## config.mk

```make
export PLATFORM = ihp-sg13g2
export DESIGN_NAME = alu_pipe
export DESIGN_NICKNAME = d
export VERILOG_FILES = /design/src/rtl/alu_pipe.sv
export SDC_FILE = /design/constraint.sdc
export NUM_CORES = 1
export LEC_CHECK = 0
export BUFFER_PORTS_ARGS = -buffer_cell sg13g2_buf_2
export CAP_MARGIN = 20
export CELL_PAD_IN_SITES_DETAIL_PLACEMENT = 1
export CELL_PAD_IN_SITES_GLOBAL_PLACEMENT = 1
export CORE_MARGIN = 20
export CORE_UTILIZATION = 53
export DETAILED_ROUTE_END_ITERATION = 16
export GPL_ROUTABILITY_DRIVEN = 0
export PLACE_DENSITY_LB_ADDON = 0.3
export SYNTH_ARGS = -nofsm -noshare
export SYNTH_HDL_FRONTEND = slang
export SYNTH_SLANG_ARGS = --single-unit
```

## constraint.sdc

```tcl
create_clock -name CLK -period 6.4 [get_ports CLK]
set_clock_uncertainty 0.05 [all_clocks]
set_input_delay 0 -clock CLK [delete_from_list [all_inputs] [get_ports CLK]]
set_output_delay 0 -clock CLK [all_outputs]
set_load 0.05 [all_outputs]
```

## src/rtl/alu_pipe.sv

```systemverilog
// Unsigned ALU with a valid/ready request port, one-cycle result pulse and an
// iterative restoring divider that keeps the unit busy for DATA_WIDTH+1 cycles.
module alu_pipe #(
    parameter int DATA_WIDTH  = 8,
    parameter int SHAMT_WIDTH = 3
) (
    input  logic                      CLK,
    input  logic                      RST,
    input  logic [DATA_WIDTH-1:0]     A,
    input  logic [DATA_WIDTH-1:0]     B,
    input  logic [3:0]                ALU_FUN,
    input  logic                      in_valid,
    output logic                      in_ready,
    output logic [2*DATA_WIDTH-1:0]   alu_out,
    output logic                      out_valid,
    output logic                      carry_flag,
    output logic                      zero_flag,
    output logic                      div_by_zero
);

    localparam int W  = DATA_WIDTH;
    localparam int CW = $clog2(DATA_WIDTH + 1);

    typedef enum logic [3:0] {
        OP_ADD  = 4'b0000, OP_SUB  = 4'b0001, OP_MUL  = 4'b0010, OP_DIV  = 4'b0011,
        OP_AND  = 4'b0100, OP_OR   = 4'b0101, OP_NAND = 4'b0110, OP_NOR  = 4'b0111,
        OP_XOR  = 4'b1000, OP_XNOR = 4'b1001, OP_EQ   = 4'b1010, OP_GT   = 4'b1011,
        OP_LT   = 4'b1100, OP_SHR  = 4'b1101, OP_SHL  = 4'b1110, OP_ASR  = 4'b1111
    } op_t;

    typedef enum logic {
        IDLE,
        DIV
    } state_t;

    state_t          state;
    logic [W-1:0]    rem;
    logic [W-1:0]    quo;
    logic [W-1:0]    divisor;
    logic [CW-1:0]   count;

    logic [2*W-1:0]  res;
    logic            res_carry;
    logic [W:0]      sum;
    logic [W-1:0]    diff;
    logic [2*W-1:0]  prod;
    logic [2*W-1:0]  shl;
    logic [W-1:0]    asr;
    logic [SHAMT_WIDTH-1:0] shamt;

    logic [W:0]      rem_sh;
    logic [W:0]      rem_diff;
    logic            step_ge;
    logic [W-1:0]    rem_next;

    assign in_ready = (state == IDLE);

    assign shamt = B[SHAMT_WIDTH-1:0];
    assign sum   = {1'b0, A} + {1'b0, B};
    assign diff  = A - B;
    assign prod  = {{W{1'b0}}, A} * {{W{1'b0}}, B};
    assign shl   = {{W{1'b0}}, A} << shamt;
    assign asr   = W'($signed(A) >>> shamt);

    // One restoring step: shift the next dividend bit into the partial
    // remainder, keep the trial difference only when it did not borrow.
    assign rem_sh   = {rem, quo[W-1]};
    assign rem_diff = rem_sh - {1'b0, divisor};
    assign step_ge  = (rem_sh >= {1'b0, divisor});
    assign rem_next = step_ge ? rem_diff[W-1:0] : rem_sh[W-1:0];

    // NOTE: every output of a combinational block gets a default first, so no
    // opcode path can leave a value unassigned and infer a latch.
    always_comb begin
        res       = '0;
        res_carry = 1'b0;
        case (ALU_FUN)
            OP_ADD: begin
                res       = {{(W-1){1'b0}}, sum};
                res_carry = sum[W];
            end
            OP_SUB: begin
                res       = {{W{1'b0}}, diff};
                res_carry = (A < B);
            end
            OP_MUL:  res = prod;
            OP_AND:  res = {{W{1'b0}}, A & B};
            OP_OR:   res = {{W{1'b0}}, A | B};
            OP_NAND: res = {{W{1'b0}}, ~(A & B)};
            OP_NOR:  res = {{W{1'b0}}, ~(A | B)};
            OP_XOR:  res = {{W{1'b0}}, A ^ B};
            OP_XNOR: res = {{W{1'b0}}, ~(A ^ B)};
            OP_EQ:   res = (A == B) ? (2*W)'(1) : '0;
            OP_GT:   res = (A > B)  ? (2*W)'(2) : '0;
            OP_LT:   res = (A < B)  ? (2*W)'(3) : '0;
            OP_SHR:  res = {{W{1'b0}}, A >> shamt};
            OP_SHL:  res = shl;
            OP_ASR:  res = {{W{1'b0}}, asr};
            default: res = '0;
        endcase
    end

    // NOTE: sequential state uses non-blocking assignments only, so every
    // register samples the pre-edge value of every other register.
    always_ff @(posedge CLK) begin
        if (RST) begin
            state       <= IDLE;
            alu_out     <= '0;
            out_valid   <= 1'b0;
            carry_flag  <= 1'b0;
            zero_flag   <= 1'b0;
            div_by_zero <= 1'b0;
            rem         <= '0;
            quo         <= '0;
            divisor     <= '0;
            count       <= '0;
        end else begin
            out_valid <= 1'b0;
            case (state)
                IDLE: begin
                    if (in_valid) begin
                        if (ALU_FUN == OP_DIV) begin
                            if (B == '0) begin
                                alu_out     <= {A, {W{1'b1}}};
                                out_valid   <= 1'b1;
                                carry_flag  <= 1'b0;
                                zero_flag   <= 1'b0;
                                div_by_zero <= 1'b1;
                            end else begin
                                state   <= DIV;
                                rem     <= '0;
                                quo     <= A;
                                divisor <= B;
                                count   <= CW'(W);
                            end
                        end else begin
                            alu_out     <= res;
                            out_valid   <= 1'b1;
                            carry_flag  <= res_carry;
                            zero_flag   <= (res == '0);
                            div_by_zero <= 1'b0;
                        end
                    end
                end
                DIV: begin
                    if (count == '0) begin
                        state       <= IDLE;
                        alu_out     <= {rem, quo};
                        out_valid   <= 1'b1;
                        carry_flag  <= 1'b0;
                        zero_flag   <= ({rem, quo} == '0);
                        div_by_zero <= 1'b0;
                    end else begin
                        rem   <= rem_next;
                        quo   <= {quo[W-2:0], step_ge};
                        count <= count - CW'(1);
                    end
                end
                default: state <= IDLE;
            endcase
        end
    end

endmodule
```

## ihp-sg13g2_excerpts/config.mk

```make
# From ihp-sg13g2/config.mk (excerpt)
# A value set with ?= is a default, which the design's own settings replace.
export DONT_USE_CELLS += \
sg13g2_lgcp_1 \
sg13g2_sighold \
sg13g2_slgcp_1 \
sg13g2_dfrbp_2
export CORE_MARGIN ?= 17.5
export PLACE_DENSITY ?= 0.65
export MIN_ROUTING_LAYER    ?= Metal2
export MAX_ROUTING_LAYER    ?= Metal5
```

## ihp-sg13g2_excerpts/tech.lef

```lef
# From ihp-sg13g2/lef/sg13g2_tech.lef (excerpt)
LAYER Metal1
  TYPE ROUTING ;
  DIRECTION HORIZONTAL ;
  PITCH 0.42 ;
  WIDTH 0.16 ;
END Metal1
LAYER Metal2
  TYPE ROUTING ;
  DIRECTION VERTICAL ;
  PITCH 0.48 ;
  WIDTH 0.20 ;
END Metal2
LAYER Metal3
  TYPE ROUTING ;
  DIRECTION HORIZONTAL ;
  PITCH 0.42 ;
  WIDTH 0.20 ;
END Metal3
LAYER Metal4
  TYPE ROUTING ;
  DIRECTION VERTICAL ;
  PITCH 0.48 ;
  WIDTH 0.20 ;
END Metal4
LAYER Metal5
  TYPE ROUTING ;
  DIRECTION HORIZONTAL ;
  PITCH 0.42 ;
  WIDTH 0.20 ;
END Metal5
# From ihp-sg13g2/lef/sg13g2_stdcell.lef (excerpt)
SITE CoreSite
  CLASS CORE ;
  SIZE 0.48 BY 3.78 ;
END CoreSite
```

## ihp-sg13g2_excerpts/setRC.tcl

```tcl
# From ihp-sg13g2/setRC.tcl (excerpt)
# Resistance in kohm and capacitance in pF, per um of wire. Final timing uses extracted values instead.
set_layer_rc -layer Metal2 -resistance 2.53519E-03 -capacitance 1.69121E-04
set_layer_rc -layer Metal3 -resistance 1.54329E-03 -capacitance 1.82832E-04
set_layer_rc -layer Metal4 -resistance 6.31424E-04 -capacitance 1.66454E-04
set_layer_rc -layer Metal5 -resistance 6.84051E-04 -capacitance 8.57431E-05
set_wire_rc -signal -resistance 2.07259E-03 -capacitance 1.73072E-04
set_wire_rc -clock -resistance 2.48603E-03 -capacitance 1.44812E-04
```

## ihp-sg13g2_excerpts/cells.lib

```liberty
/* Parts of the Liberty data used for synthesis and timing (excerpt, values as in the source). It
   holds, for a selection of cell families, the type with the most instances after synthesis (run
   1). It also covers part of the worst setup path after synthesis (run 1). Some of that path's arcs
   have their delay table, with only the index points near the path's slews and loads. Where several
   tables fit an arc's edges, the slowest sets its delay; tables that set no delay on this path are
   left out. The other tables are samples, cut to their first index points. Other cells, attributes
   and tables are omitted. */
/* ihp-sg13g2/lib/sg13g2_stdcell_typ_1p20V_25C.lib */
library (sg13g2_stdcell_typ_1p20V_25C) {
  delay_model : table_lookup;
  capacitive_load_unit (1,pf);
  leakage_power_unit : "1pW";
  time_unit : "1ns";
  voltage_unit : "1V";
  nom_temperature : 25;
  nom_voltage : 1.2;
  operating_conditions (sg13g2_stdcell_typ_1p20V_25C) {
    process : 1;
    temperature : 25;
    voltage : 1.2;
  }
  power_lut_template (POWER_7x7ds1) {
    variable_1 : input_transition_time;
    variable_2 : total_output_net_capacitance;
  }
  lu_table_template (TIMING_DELAY_7x7ds1) {
    variable_1 : input_net_transition;
    variable_2 : total_output_net_capacitance;
  }
  cell (sg13g2_a21oi_1) {
    area : 9.072;
    pin (Y) {
      direction : "output";
      function : "!((A1*A2)+B1)";
      timing () {
        related_pin : "A1";
        timing_sense : negative_unate;
        timing_type : combinational;
        cell_fall (TIMING_DELAY_7x7ds1) {
          index_1 ("0.0186, 0.0966, 0.174");
          index_2 ("0.001, 0.0234");
          values ( \
            "0.0394872, 0.134277", \
            "0.0686326, 0.176287", \
            "0.0868663, 0.213236" \
          );
        }
      }
    }
    pin (A1) {
      direction : "input";
      capacitance : 0.00301392;
      rise_capacitance : 0.00298592;
      fall_capacitance : 0.00304192;
    }
    pin (A2) {
      direction : "input";
      capacitance : 0.00304949;
      rise_capacitance : 0.00309582;
      fall_capacitance : 0.00300316;
    }
    pin (B1) {
      direction : "input";
      capacitance : 0.00287829;
      rise_capacitance : 0.0029488;
      fall_capacitance : 0.00280779;
    }
  }
  cell (sg13g2_nand2_1) {
    area : 7.2576;
    cell_leakage_power : 81.2456;
    pin (Y) {
      direction : "output";
      function : "!(A*B)";
      internal_power () {
        related_pin : "B";
        rise_power (POWER_7x7ds1) {
          index_1 ("0.0186, 0.0966");
          index_2 ("0.001, 0.0234, 0.039");
          values ( \
            "0.00191815, 0.00206323, 0.00203896", \
            "0.00176814, 0.00192937, 0.00193448" \
          );
        }
      }
    }
    pin (A) {
      direction : "input";
      capacitance : 0.00288593;
      rise_capacitance : 0.00292764;
      fall_capacitance : 0.00284422;
    }
    pin (B) {
      direction : "input";
      capacitance : 0.00297812;
      rise_capacitance : 0.00309603;
      fall_capacitance : 0.0028602;
    }
  }
  cell (sg13g2_nand2_2) {
    area : 10.8864;
    pin (Y) {
      direction : "output";
      function : "!(A*B)";
      timing () {
        related_pin : "A";
        timing_sense : negative_unate;
        timing_type : combinational;
        cell_rise (TIMING_DELAY_7x7ds1) {
          index_1 ("0.0186, 0.0966, 0.174");
          index_2 ("0.001, 0.0468");
          values ( \
            "0.0204448, 0.0866931", \
            "0.0389719, 0.129352", \
            "0.0479238, 0.162963" \
          );
        }
      }
    }
    pin (A) {
      direction : "input";
      capacitance : 0.00559162;
      rise_capacitance : 0.00568422;
      fall_capacitance : 0.00549903;
    }
    pin (B) {
      direction : "input";
      capacitance : 0.00571313;
      rise_capacitance : 0.00595231;
      fall_capacitance : 0.00547395;
    }
  }
  cell (sg13g2_nor2_1) {
    area : 7.2576;
    cell_leakage_power : 82.9235;
    pin (Y) {
      direction : "output";
      function : "!(A+B)";
    }
    pin (A) {
      direction : "input";
      capacitance : 0.00304068;
      rise_capacitance : 0.00301218;
      fall_capacitance : 0.00306918;
    }
    pin (B) {
      direction : "input";
      capacitance : 0.00291906;
      rise_capacitance : 0.00299277;
      fall_capacitance : 0.00284534;
    }
  }
  cell (sg13g2_o21ai_1) {
    area : 9.072;
    cell_leakage_power : 126.64;
    pin (Y) {
      direction : "output";
      function : "!((A1+A2)*B1)";
      timing () {
        related_pin : "A2";
        timing_sense : negative_unate;
        timing_type : combinational;
        cell_rise (TIMING_DELAY_7x7ds1) {
          index_1 ("0.0186, 0.0966, 0.174");
          index_2 ("0.001, 0.0234, 0.039");
          values ( \
            "0.0584838, 0.216364, 0.323736", \
            "0.0878974, 0.251992, 0.359716", \
            "0.108542, 0.286795, 0.394957" \
          );
        }
      }
      internal_power () {
        related_pin : "B1";
        rise_power (POWER_7x7ds1) {
          index_1 ("0.0186, 0.0966");
          index_2 ("0.001, 0.0234");
          values ( \
            "0.00172614, 0.00224959", \
            "0.00156982, 0.00200902" \
          );
        }
      }
    }
    pin (A1) {
      direction : "input";
      capacitance : 0.00337155;
      rise_capacitance : 0.00346418;
      fall_capacitance : 0.00327892;
    }
    pin (A2) {
      direction : "input";
      capacitance : 0.0033406;
      rise_capacitance : 0.00352754;
      fall_capacitance : 0.00315366;
    }
    pin (B1) {
      direction : "input";
      capacitance : 0.00320963;
      rise_capacitance : 0.00329962;
      fall_capacitance : 0.00311964;
    }
  }
  cell (sg13g2_xor2_1) {
    area : 14.5152;
    pin (X) {
      direction : "output";
      function : "(A^B)";
      timing () {
        related_pin : "B";
        timing_sense : positive_unate;
        timing_type : combinational;
        when : "!A";
        cell_rise (TIMING_DELAY_7x7ds1) {
          index_1 ("0.0186, 0.0966, 0.174");
          index_2 ("0.001, 0.0234, 0.039");
          values ( \
            "0.0748588, 0.203347, 0.292217", \
            "0.106176, 0.236836, 0.326459", \
            "0.127468, 0.258204, 0.347816" \
          );
        }
      }
    }
    pin (A) {
      direction : "input";
      capacitance : 0.00574527;
      rise_capacitance : 0.00581365;
      fall_capacitance : 0.00567688;
    }
    pin (B) {
      direction : "input";
      capacitance : 0.00513561;
      rise_capacitance : 0.00521677;
      fall_capacitance : 0.00505445;
    }
  }
}
```

# Cells and area after synthesis (run 1), for the excerpt's cell types
# cell_type n total_area_um2
set synth_cell_usage {}
lappend synth_cell_usage {nand2_1 155 1124.9}
lappend synth_cell_usage {o21ai_1 120 1088.6}
lappend synth_cell_usage {nor2_1 112 812.9}
lappend synth_cell_usage {a21oi_1 86 780.2}
lappend synth_cell_usage {xor2_1 30 435.5}
lappend synth_cell_usage {nand2_2 3 32.7}
lappend synth_cell_usage {{types not in the excerpt (30)} 663 9189.0}
lappend synth_cell_usage {{all cells} 1169 13463.7}

# Worst setup path after synthesis (run 1), arc by arc
# No wires, ideal clock.
dict set report synth_launch {
  path_kind {input-to-reg}
  input_arrival_ns 0.0000
}
# cell_type arc edge_in_out input_slew_ns fanout load_cap_pF cell_delay_ns t_out_ns
set synth_arcs {}
lappend synth_arcs {buf_8 A->X fall->fall 0.0000 9 0.0282 0.0637 0.0637}
lappend synth_arcs {nand2_2 A->Y fall->rise 0.0255 3 0.0108 0.0367 0.1004}
lappend synth_arcs {xor2_1 A->X rise->rise 0.0356 2 0.0103 0.1355 0.2360}
lappend synth_arcs {xor2_1 B->X rise->rise 0.1138 4 0.0154 0.1947 0.4307}
lappend synth_arcs {xnor2_1 A->Y rise->rise 0.1559 2 0.0102 0.1546 0.5852}
lappend synth_arcs {xnor2_1 B->Y rise->rise 0.1337 5 0.0171 0.1906 0.7759}
lappend synth_arcs {xnor2_1 A->Y rise->rise 0.1816 4 0.0149 0.1923 0.9682}
lappend synth_arcs {nand2_1 A->Y rise->fall 0.1626 1 0.0030 0.0754 1.0436}
lappend synth_arcs {a221oi_1 A2->Y fall->rise 0.0550 3 0.0140 0.2486 1.2922}
lappend synth_arcs {or2_1 A->X rise->rise 0.2414 1 0.0087 0.1560 1.4482}
lappend synth_arcs {buf_8 A->X rise->rise 0.0518 5 0.0153 0.0776 1.5258}
lappend synth_arcs {a21oi_1 A1->Y rise->fall 0.0228 1 0.0027 0.0483 1.5741}
lappend synth_arcs {a21o_2 B1->X fall->fall 0.0381 4 0.0142 0.1466 1.7207}
lappend synth_arcs {o21ai_1 A1->Y fall->rise 0.0474 3 0.0148 0.1746 1.8953}
lappend synth_arcs {xor2_1 A->X rise->rise 0.1814 1 0.0035 0.1503 2.0456}
lappend synth_arcs {o21ai_1 A2->Y rise->fall 0.0714 1 0.0032 0.0649 2.1105}
lappend synth_arcs {o21ai_1 A2->Y fall->rise 0.0438 1 0.0014 0.0709 2.1815}
dict set report synth_capture {
  arrival_time_ns 2.1815
  required_time_ns 6.2225
  path_slack_ns 4.0410
}

==> impl_metrics.env, run 1 <==
export IMPL_rows=41
export IMPL_hpwl_mm=29.97
export IMPL_clk_pin_slew_ns=0.03
export IMPL_htree_num_levels=3
export IMPL_synthCells=1169
export IMPL_yosysUniqueCellTypes=36
export IMPL_cts_path_max_buffers=2
export IMPL_slew_headroom_pct=74.76
export IMPL_power_density_mw_per_mm2=79.02
export IMPL_avgSynthCellArea_sq_um=11.52
export IMPL_die_y_um=199.4
export IMPL_start_util_pct=54.68
export IMPL_numCtsBuffers=9
export IMPL_drt_iter0_markers=618
export IMPL_status="complete, no violations"
export IMPL_dr_wl_metal3_mm=16.29
export IMPL_setup_violations=0
export IMPL_insertion_delay_ns=0.18
export IMPL_vdd_drop_max_mv=1.206
export IMPL_nFillCells=1972
export IMPL_vias=8562
export IMPL_antenna_cells=0
export IMPL_postCtsSetupBuffers=0
export IMPL_fmax_ghz=0.3287
export IMPL_fin_crit_sh_pct=47.53
export IMPL_finalHoldViolCount=0
export IMPL_grt_overflow=0
export IMPL_viasPerCell=6.811
export IMPL_holdPathStages=3
export IMPL_die_x_um=199.4
export IMPL_worstPathRequired_ns=6.40
export IMPL_grt_pass1_wl_mm=56.97
export IMPL_ant_nets=0
export IMPL_routed_wl_mm=36.64
export IMPL_dr_wl_metal4_mm=1.786
export IMPL_drive_gt1_share_pct=4.694
export IMPL_slew_viol_final=0
export IMPL_final_common_cell="nand2_1"
export IMPL_cts_resized=0
export IMPL_fin_setup_tns_ns=0
export IMPL_core_sq_mm=0.02462
export IMPL_antenna_found_initial=0
export IMPL_hold_buffers=0
export IMPL_cts_tree="built"
export IMPL_fin_crit_ns=3.042
export IMPL_tightest_slew_ns=0.6328
export IMPL_crit_path_end_kind="register"
export IMPL_synthFlopType="dfrbpq_1"
export IMPL_io_pins=44
export IMPL_drc_errors=0
export IMPL_grt_max_degree=9
export IMPL_grt_pass1_vias=8311
export IMPL_areaGrowthSynthToFinish_pct=5.309
export IMPL_nWellTaps=0
export IMPL_cp_arrival_ns=3.05
export IMPL_drv_cap=0
export IMPL_netlist_area_sq_mm=0.01346
export IMPL_drv_fanout=0
export IMPL_drt_metal2_wl_mm=18.52
export IMPL_reg2reg_depth=15
export IMPL_fin_util_pct=57.59
export IMPL_cp_max_fo=8
export IMPL_die_area_sq_mm=0.03976
export IMPL_groute_usage_overall_pct=12.21
export IMPL_hold_ws_ns=0.05973
export IMPL_crit_type="in2reg"
export IMPL_grt_setup_unrepaired="no"
export IMPL_startpoint_type="primary input"
export IMPL_ys_warn_count=1
export IMPL_leakagePower_nw=557.9
export IMPL_synth_seq_cells=49
export IMPL_ys_seq_area_share_pct=17.83
export IMPL_final_cell_mix="nand2_1, o21ai_1, nor2_1"
export IMPL_cts_root_buf="buf_8"
export IMPL_numClockSinks=49
export IMPL_dr_pass1_iters=5
export IMPL_layout_nets=1275
export IMPL_wire_per_inst_um=29.15
export IMPL_hp_class="in2reg"
export IMPL_numPortBuffers=43
## worst paths after layout
path | slack [ns] | end | startpoint
worst max register to register | 3.90 | rem[2] | divisor[0]
worst min register to register | 0.25 | divisor[6] | divisor[6]
worst max-delay path | 3.36 | zero_flag | A[1]
worst min-delay path | 0.06 | count[3] | in_valid
## worst max-delay path, stage by stage
cell	delay, ns
buf_2	0.06
buf_1	0.21
buf_1	0.22
buf_1	0.22
nand2_1	0.14
o21ai_1	0.32
xnor2_1	0.17
xnor2_1	0.17
xor2_1	0.13
and2_1	0.13
o21ai_1	0.17
a221oi_1	0.13
or3_1	0.26
a21o_2	0.19
o21ai_1	0.20
xor2_1	0.16
o21ai_1	0.07
o21ai_1	0.08
## where the power goes
group | switching, W | total, W | internal (W)
clock network | 0.0000807 | 0.000188 | 0.000107
logic | 0.000312 | 0.000500 | 0.000188
registers | 0.00000458 | 0.000432 | 0.000428
total | 0.000397 | 0.00112 | 0.000723
## flip-flops by register name (all words and copies together), names as in the netlist
register	flops
alu_out	16
carry_flag	1
count	4
div_by_zero	1
divisor	8
out_valid	1
quo	8
rem	8
state	1
zero_flag	1
## cells in the mapped netlist (7+ instances only)
cell type  number  area share [%]
a21oi_1        86             5.8
nand4_1        24             1.9
xor2_1         30             3.2
nor4_1         27             2.2
nor3_1         37             2.5
o21ai_1       120             8.1
and2_1         24             1.6
buf_2          10            0.67
or2_1          27             1.8
nor2b_1        26             1.8
nand2_1       155             8.4
and3_1          9            0.85
nand3_1        34             2.3
a22oi_1        26             2.1
dfrbpq_1       49              18
a221oi_1       30             3.2
mux4_1          7             2.0
nor2_1        112             6.0
inv_1          28             1.1
mux2_1         13             1.8
nand2b_1       27             1.8
xnor2_1        98              11
nand3b_1       10            0.94
a21o_1         28             2.6
buf_1         103             5.6
## cells by family after synthesis
family          count (synthesis)  synth area share (%)
flops                          49                 17.83
simple gates                  530                 33.91
buf+inv                       150                 8.719
mux                            20                 3.733
compound gates                291                 21.96
other cells                     1               0.05391
xor+xnor                      128                 13.80
## per-stage QoR
step                      power [W]  instance area, sq um  cells  setup WS [ns]
after floorplan           0.0008253                 13810   1217          4.041
after global placement    0.0009093                 13930   1241          3.350
after detailed placement  0.0009269                 13930   1241          3.218
after CTS                  0.001116                 14180   1257          3.416
after global routing       0.001178                 14180   1257          3.118
final                      0.001120                 14180   1257          3.358
## layout make-up
| cell class | instances | area (sq um) | area share, % |
|---|---|---|---|
| Sequential cell | 49 | 2400 | 16.93 |
| Multi-Input combinational cell | 969 | 9883 | 69.70 |
| Clock buffer | 9 | 212.3 | 1.497 |
| Clock inverter | 7 | 38.10 | 0.2687 |
| Tie cell | 49 | 355.6 | 2.508 |
| Inverter | 30 | 166.9 | 1.177 |
| Timing Repair Buffer | 144 | 1123 | 7.921 |
## per-layer routing
| metal | up-vias | GRT usage [%] | part of all wire, % |
|---|---|---|---|
| Metal2 | 4053 | 30.80 | 51 |
| Metal4 | 6 | 0.2026 | 4.9 |
| Metal1 | 4187 | - | - |
| Metal5 | - | 0 | 0.12 |
| Metal3 | 316 | 19.17 | 44 |
Note: power is estimated with default switching activity, not from simulation.
==> inputs of run 2 (changes only) <==
Settings changed: CORE_UTILIZATION 53 to 49.
Clock period 6.4 ns to 3.2 ns, I/O delays scaled along.
==> run 2 against run 1 <==
Effect of this change: sequential cell count stayed put; largest power group unchanged; global-route usage fell by 1.0 points; highest routed layer unchanged; critical path depth down 1; combinational power increased by 99%; design area up 0.24%; cell count rose by 0.24%; critical path type unchanged; non-clock buffer count increased by 3; via count down 2.0%; hold slack gained 0.0049 ns; clock power rose by 98%.
==> impl_metrics.env, run 2 (synthesis results as in run 1) <==
export IMPL_slew_headroom_pct=71.13
export IMPL_viasPerCell=6.658
export IMPL_cts_resized=0
export IMPL_path_buf_inv=2
export IMPL_htree_num_levels=3
export IMPL_dr_pass1_iters=5
export IMPL_hpwl_mm=29.55
export IMPL_instances_no_fill=1260
export IMPL_drv_fanout=0
export IMPL_multi_input_area_sq_mm=0.009883
export IMPL_hold_path_startpoint="in_valid"
export IMPL_fin_setup_tns_ns=0
export IMPL_cp_arrival_ns=2.78
export IMPL_die_y_um=205.8
export IMPL_cpMostUsedCell="o21ai_1"
export IMPL_grt_pass1_wl_mm=55.94
export IMPL_path_cells="buf_2 -> buf_2 -> or2_1 -> a21oi_1 -> nor3_1 -> xor2_1 -> nand2_1 -> and4_1 -> nor4_1 -> xnor2_1 -> a221oi_1 -> or3_1 -> a21o_2 -> o21ai_1 -> xor2_1 -> o21ai_1 -> o21ai_1"
export IMPL_regArea_sq_mm=0.002400
export IMPL_die_area_sq_mm=0.04234
export IMPL_rows=43
export IMPL_cts_root_buf="buf_8"
export IMPL_r2r_end="rem[4]"
export IMPL_areaGrowthSynthToFinish_pct=5.565
export IMPL_routed_wl_mm=35.77
export IMPL_p_total_w=0.002232
export IMPL_ant_nets=0
export IMPL_grt_setup_unrepaired="no"
export IMPL_fin_util_pct=52.81
export IMPL_fmax_ghz=0.3592
export IMPL_antenna_cells=0
export IMPL_slew_viol_final=0
export IMPL_vias=8389
export IMPL_finalHoldViolCount=0
export IMPL_dr_wl_metal3_mm=15.89
export IMPL_final_cell_mix="nand2_1, o21ai_1, nor2_1"
export IMPL_hp_class="in2reg"
export IMPL_clk_pin_slew_ns=0.03
export IMPL_cp_max_fo=8
export IMPL_core_sq_mm=0.02692
export IMPL_crit_type="in2reg"
export IMPL_holdPathStages=3
export IMPL_cts_tree="built"
export IMPL_power_density_mw_per_mm2=157.0
export IMPL_cpPeakStageDelay_ns=0.35
export IMPL_critical_path_startpoint="A[0]"
export IMPL_layout_nets=1278
export IMPL_reg2reg_slack_ns=0.56
export IMPL_cp_top_family="simple AND/OR/NAND/NOR gates"
export IMPL_wire_per_inst_um=28.39
export IMPL_numClockSinks=49
export IMPL_numPortBuffers=43
export IMPL_crit_path_end_kind="register"
export IMPL_numCtsBuffers=9
export IMPL_drt_iter0_markers=517
export IMPL_fin_crit_sh_pct=86.99
export IMPL_worstPathRequired_ns=3.20
export IMPL_antenna_found_initial=0
export IMPL_top_register="alu_out"
export IMPL_cts_path_max_buffers=2
export IMPL_drive_gt1_share_pct=5.000
export IMPL_leakagePower_nw=701.9
export IMPL_drv_cap=0
export IMPL_drc_errors=0
export IMPL_reg2reg_depth=15
export IMPL_start_util_pct=50.02
export IMPL_dpl_cell_count=1244
export IMPL_grt_pass1_vias=8236
export IMPL_fin_crit_ns=2.784
export IMPL_nFillCells=2135
export IMPL_dr_wl_metal4_mm=1.499
export IMPL_largest_reg_flops=16
export IMPL_hold_buffers=0
export IMPL_reg2reg_from="quo[7]"
export IMPL_groute_usage_overall_pct=11.21
export IMPL_postCtsSetupBuffers=0
export IMPL_grt_overflow=0
export IMPL_setup_violations=0
export IMPL_min_to="count[3]"
export IMPL_hold_ws_ns=0.06468
export IMPL_startpoint_type="primary input"
export IMPL_grt_max_degree=9
export IMPL_insertion_delay_ns=0.17
export IMPL_final_common_cell="nand2_1"
export IMPL_cpMaxStageDelayCell="xor2_1"
export IMPL_nWellTaps=0
export IMPL_drt_metal2_wl_mm=18.35
export IMPL_vdd_drop_max_mv=4.387
export IMPL_io_pins=44
export IMPL_tightest_slew_ns=0.7238
export IMPL_die_x_um=205.8
export IMPL_status="complete, no violations"
## run 2: worst register-to-register path, stage by stage, from the launching register on
cell,delay [ns]
dfrbpq_1,0.22
nor2b_1,0.17
a221oi_1,0.18
nor3_1,0.15
o21ai_1,0.14
nand2_1,0.07
nand2_1,0.10
a21oi_1,0.10
o21ai_1,0.13
o21ai_1,0.18
a21oi_1,0.10
o21ai_1,0.10
nor2b_1,0.41
nor2_1,0.13
xnor2_1,0.12
o21ai_1,0.11
## run 2: worst max-delay path by stage
stage                 to  slack [ns]  cells past startpoint
2_1_floorplan  zero_flag        0.84                     17
3_3_place_gp   zero_flag        0.32                     17
3_5_place_dp   zero_flag        0.28                     17
4_1_cts        zero_flag        0.47                     17
5_1_grt        zero_flag        0.20                     17
6_report       zero_flag        0.42                     17
## run 2: power breakdown
group / internal (W) / switching, W
sequential: 0.000856 / 0.00000910
combinational: 0.000377 / 0.000616
clock: 0.000214 / 0.000159
total: 0.00145 / 0.000784
## run 2: area by class of cell
type                       instances  share of cell area [%]
clock buffer                       9                   1.493
clock inverter                     7                  0.2681
inverter                          30                   1.174
multi-input combinational        969                   69.53
sequential                        49                   16.89
tie                               49                   2.502
timing repair buffer             147                   8.144
## run 2: through the flow
step | setup WS [ns] | cell area (sq um)
after global routing | 0.2020 | 14210
after floorplan | 0.8410 | 13810
after detailed placement | 0.2774 | 13960
after global placement | 0.3151 | 13960
final | 0.4163 | 14210
after CTS | 0.4698 | 14210
## run 2: metal layers
layer   vias up  track usage (%)  share of wire (%)
Metal5        -                0               0.11
Metal4        6          0.03181                4.2
Metal3      234            17.67                 44
Metal2     3964            28.33                 51
Metal1     4185                -                  -
==> inputs of run 3 (changes only) <==
Settings changed: CORE_UTILIZATION 49 to 35.
==> run 3 against run 2 <==
Effect of this change: critical path depth stayed put; cell count grew 0.32%; sequential cell count stayed put; global-route usage decreased by 2.3 points; routed wire length is 5.0% higher; sequential share of layout area about the same; first-iteration DRC count increased by 5.4%; count of clock-buffer cells in the layout unchanged; die area increased by 32%; design area grew 0.23%; via count shrank 1.3%; critical endpoint is now alu_out[14]; largest power group unchanged.
==> impl_metrics.env, run 3 (synthesis results as in run 1) <==
export IMPL_nFillCells=2957
export IMPL_stdcell_area_sq_mm=0.01425
export IMPL_numCtsBuffers=9
export IMPL_cp_arrival_ns=2.74
export IMPL_setup_violations=0
export IMPL_fin_setup_tns_ns=0
export IMPL_grt_overflow=0
export IMPL_rows=51
export IMPL_reg2reg_slack_ns=0.84
export IMPL_postCtsSetupBuffers=0
export IMPL_antenna_cells=0
export IMPL_antenna_found_initial=0
export IMPL_drt_iter0_markers=545
export IMPL_top_register="alu_out"
export IMPL_worstPathRequired_ns=3.20
export IMPL_min_to="count[3]"
export IMPL_cts_root_buf="buf_8"
export IMPL_ant_nets=0
export IMPL_path_buf_inv=2
export IMPL_groute_usage_overall_pct=8.941
export IMPL_fmax_ghz=0.3656
export IMPL_fin_crit_ns=2.735
export IMPL_grt_pass1_wl_mm=58.41
export IMPL_start_util_pct=35.66
export IMPL_wire_per_inst_um=29.72
export IMPL_fin_crit_sh_pct=85.48
export IMPL_slew_viol_final=0
export IMPL_leakagePower_nw=1381
export IMPL_highest_layer="Metal4"
export IMPL_routed_wl_mm=37.57
export IMPL_hpwl_mm=31.09
export IMPL_slew_headroom_pct=74.04
export IMPL_hold_path_startpoint="in_valid"
export IMPL_dr_wl_metal3_mm=17.13
export IMPL_cp_max_fo=8
export IMPL_crit_type="in2reg"
export IMPL_status="complete, no violations"
export IMPL_viasPerCell=6.554
export IMPL_dr_pass1_iters=5
export IMPL_numPortBuffers=43
export IMPL_hp_class="in2reg"
export IMPL_power_density_mw_per_mm2=156.9
export IMPL_cp_top_family="simple AND/OR/NAND/NOR gates"
export IMPL_final_common_cell="nand2_1"
export IMPL_nWellTaps=0
export IMPL_htree_num_levels=3
export IMPL_io_pins=44
export IMPL_drive_gt1_share_pct=5.142
export IMPL_vdd_drop_max_mv=2.253
export IMPL_finalHoldViolCount=0
export IMPL_largest_reg_flops=16
export IMPL_vias=8284
export IMPL_drt_metal2_wl_mm=19.51
export IMPL_setup_ws_ns=0.4647
export IMPL_areaGrowthSynthToFinish_pct=5.808
export IMPL_grt_max_degree=9
export IMPL_reg2reg_depth=15
export IMPL_startpoint_type="primary input"
export IMPL_crit_path_end_kind="register"
export IMPL_drv_cap=0
export IMPL_hold_buffers=0
export IMPL_clk_pin_slew_ns=0.03
export IMPL_grt_setup_unrepaired="no"
export IMPL_cts_tree="built"
export IMPL_die_x_um=236.1
export IMPL_cpPeakStageDelay_ns=0.30
export IMPL_insertion_delay_ns=0.18
export IMPL_tightest_slew_ns=0.6509
export IMPL_placed_cell_area_sq_mm=0.01400
export IMPL_drv_fanout=0
export IMPL_die_area_sq_mm=0.05576
export IMPL_layout_nets=1282
export IMPL_path_cells="buf_2 -> buf_1 -> nand2_1 -> xnor2_1 -> xnor2_1 -> xor2_1 -> nor3_1 -> nor4_1 -> nand3_1 -> a21oi_1 -> a221oi_1 -> or3_1 -> a21o_2 -> o21ai_1 -> xnor2_1 -> a21oi_1 -> a21oi_1"
export IMPL_cpMaxStageDelayCell="xor2_1"
export IMPL_reg2reg_from="quo[7]"
export IMPL_holdPathStages=3
export IMPL_r2r_end="rem[4]"
export IMPL_core_sq_mm=0.03775
export IMPL_die_y_um=236.1
export IMPL_place_ws_ns=0.3209
export IMPL_numClockSinks=49
export IMPL_cts_resized=0
export IMPL_final_cell_mix="nand2_1, o21ai_1, nor2_1"
export IMPL_grt_pass1_vias=8537
export IMPL_drc_errors=0
export IMPL_dr_wl_metal4_um=931
export IMPL_cts_path_max_buffers=2
==> run 3: tightest hold or removal path, delay by kind of cell <==
kind | cells | cell delay, ns
AND/OR/NAND/NOR | 1 | 0.11
buffers and inverters | 1 | 0.07
AO/OA/AOI/OAI | 1 | 0.08
==> run 3: area by class of cell <==
class                   instances  area [sq um]  share of cell area (%)
inverters                      30         166.9                   1.172
clock buffers                   9         212.3                   1.490
flip-flops and latches         49          2400                   16.85
clock inverters                 7         38.10                  0.2674
repair buffers                151          1190                   8.355
multi-input cells             969          9883                   69.37
tie cells                      49         355.6                   2.496
==> run 3: per-stage QoR <==
stage | total power [W] | utilization [%] | hold WS [ns] | instances
after global routing | 0.002368 | 37.74 | 0.07244 | 1264
after global placement | 0.001840 | 37.07 | 0.2328 | 1248
final | 0.002236 | 37.74 | 0.07280 | 1264
after CTS | 0.002236 | 37.74 | 0.06648 | 1264
after detailed placement | 0.001857 | 37.07 | 0.2324 | 1248
after floorplan | 0.001650 | - | 0.1615 | 1217
==> run 3: worst max path at each step <==
stage	start	endpoint	slack (ns)	depth (start not counted)
floorplan	B[6]	zero_flag	0.84	17
global placement	A[0]	zero_flag	0.40	17
detailed placement	A[0]	zero_flag	0.32	17
CTS	A[0]	zero_flag	0.51	17
global route	B[3]	zero_flag	0.23	17
finish	B[3]	alu_out[14]	0.46	17
==> run 3: report_power, final <==
group          switching [W]  total (W)  internal [W]
registers         0.00000955   0.000865      0.000856
clock network       0.000159   0.000374      0.000214
logic               0.000618   0.000997      0.000378
==> run 3: layer usage <==
layer	track usage (%)	vias up
Metal3	14.64	144
Metal2	21.77	3948
Metal5	0	-
Metal1	-	4192
Metal4	0.1025	0
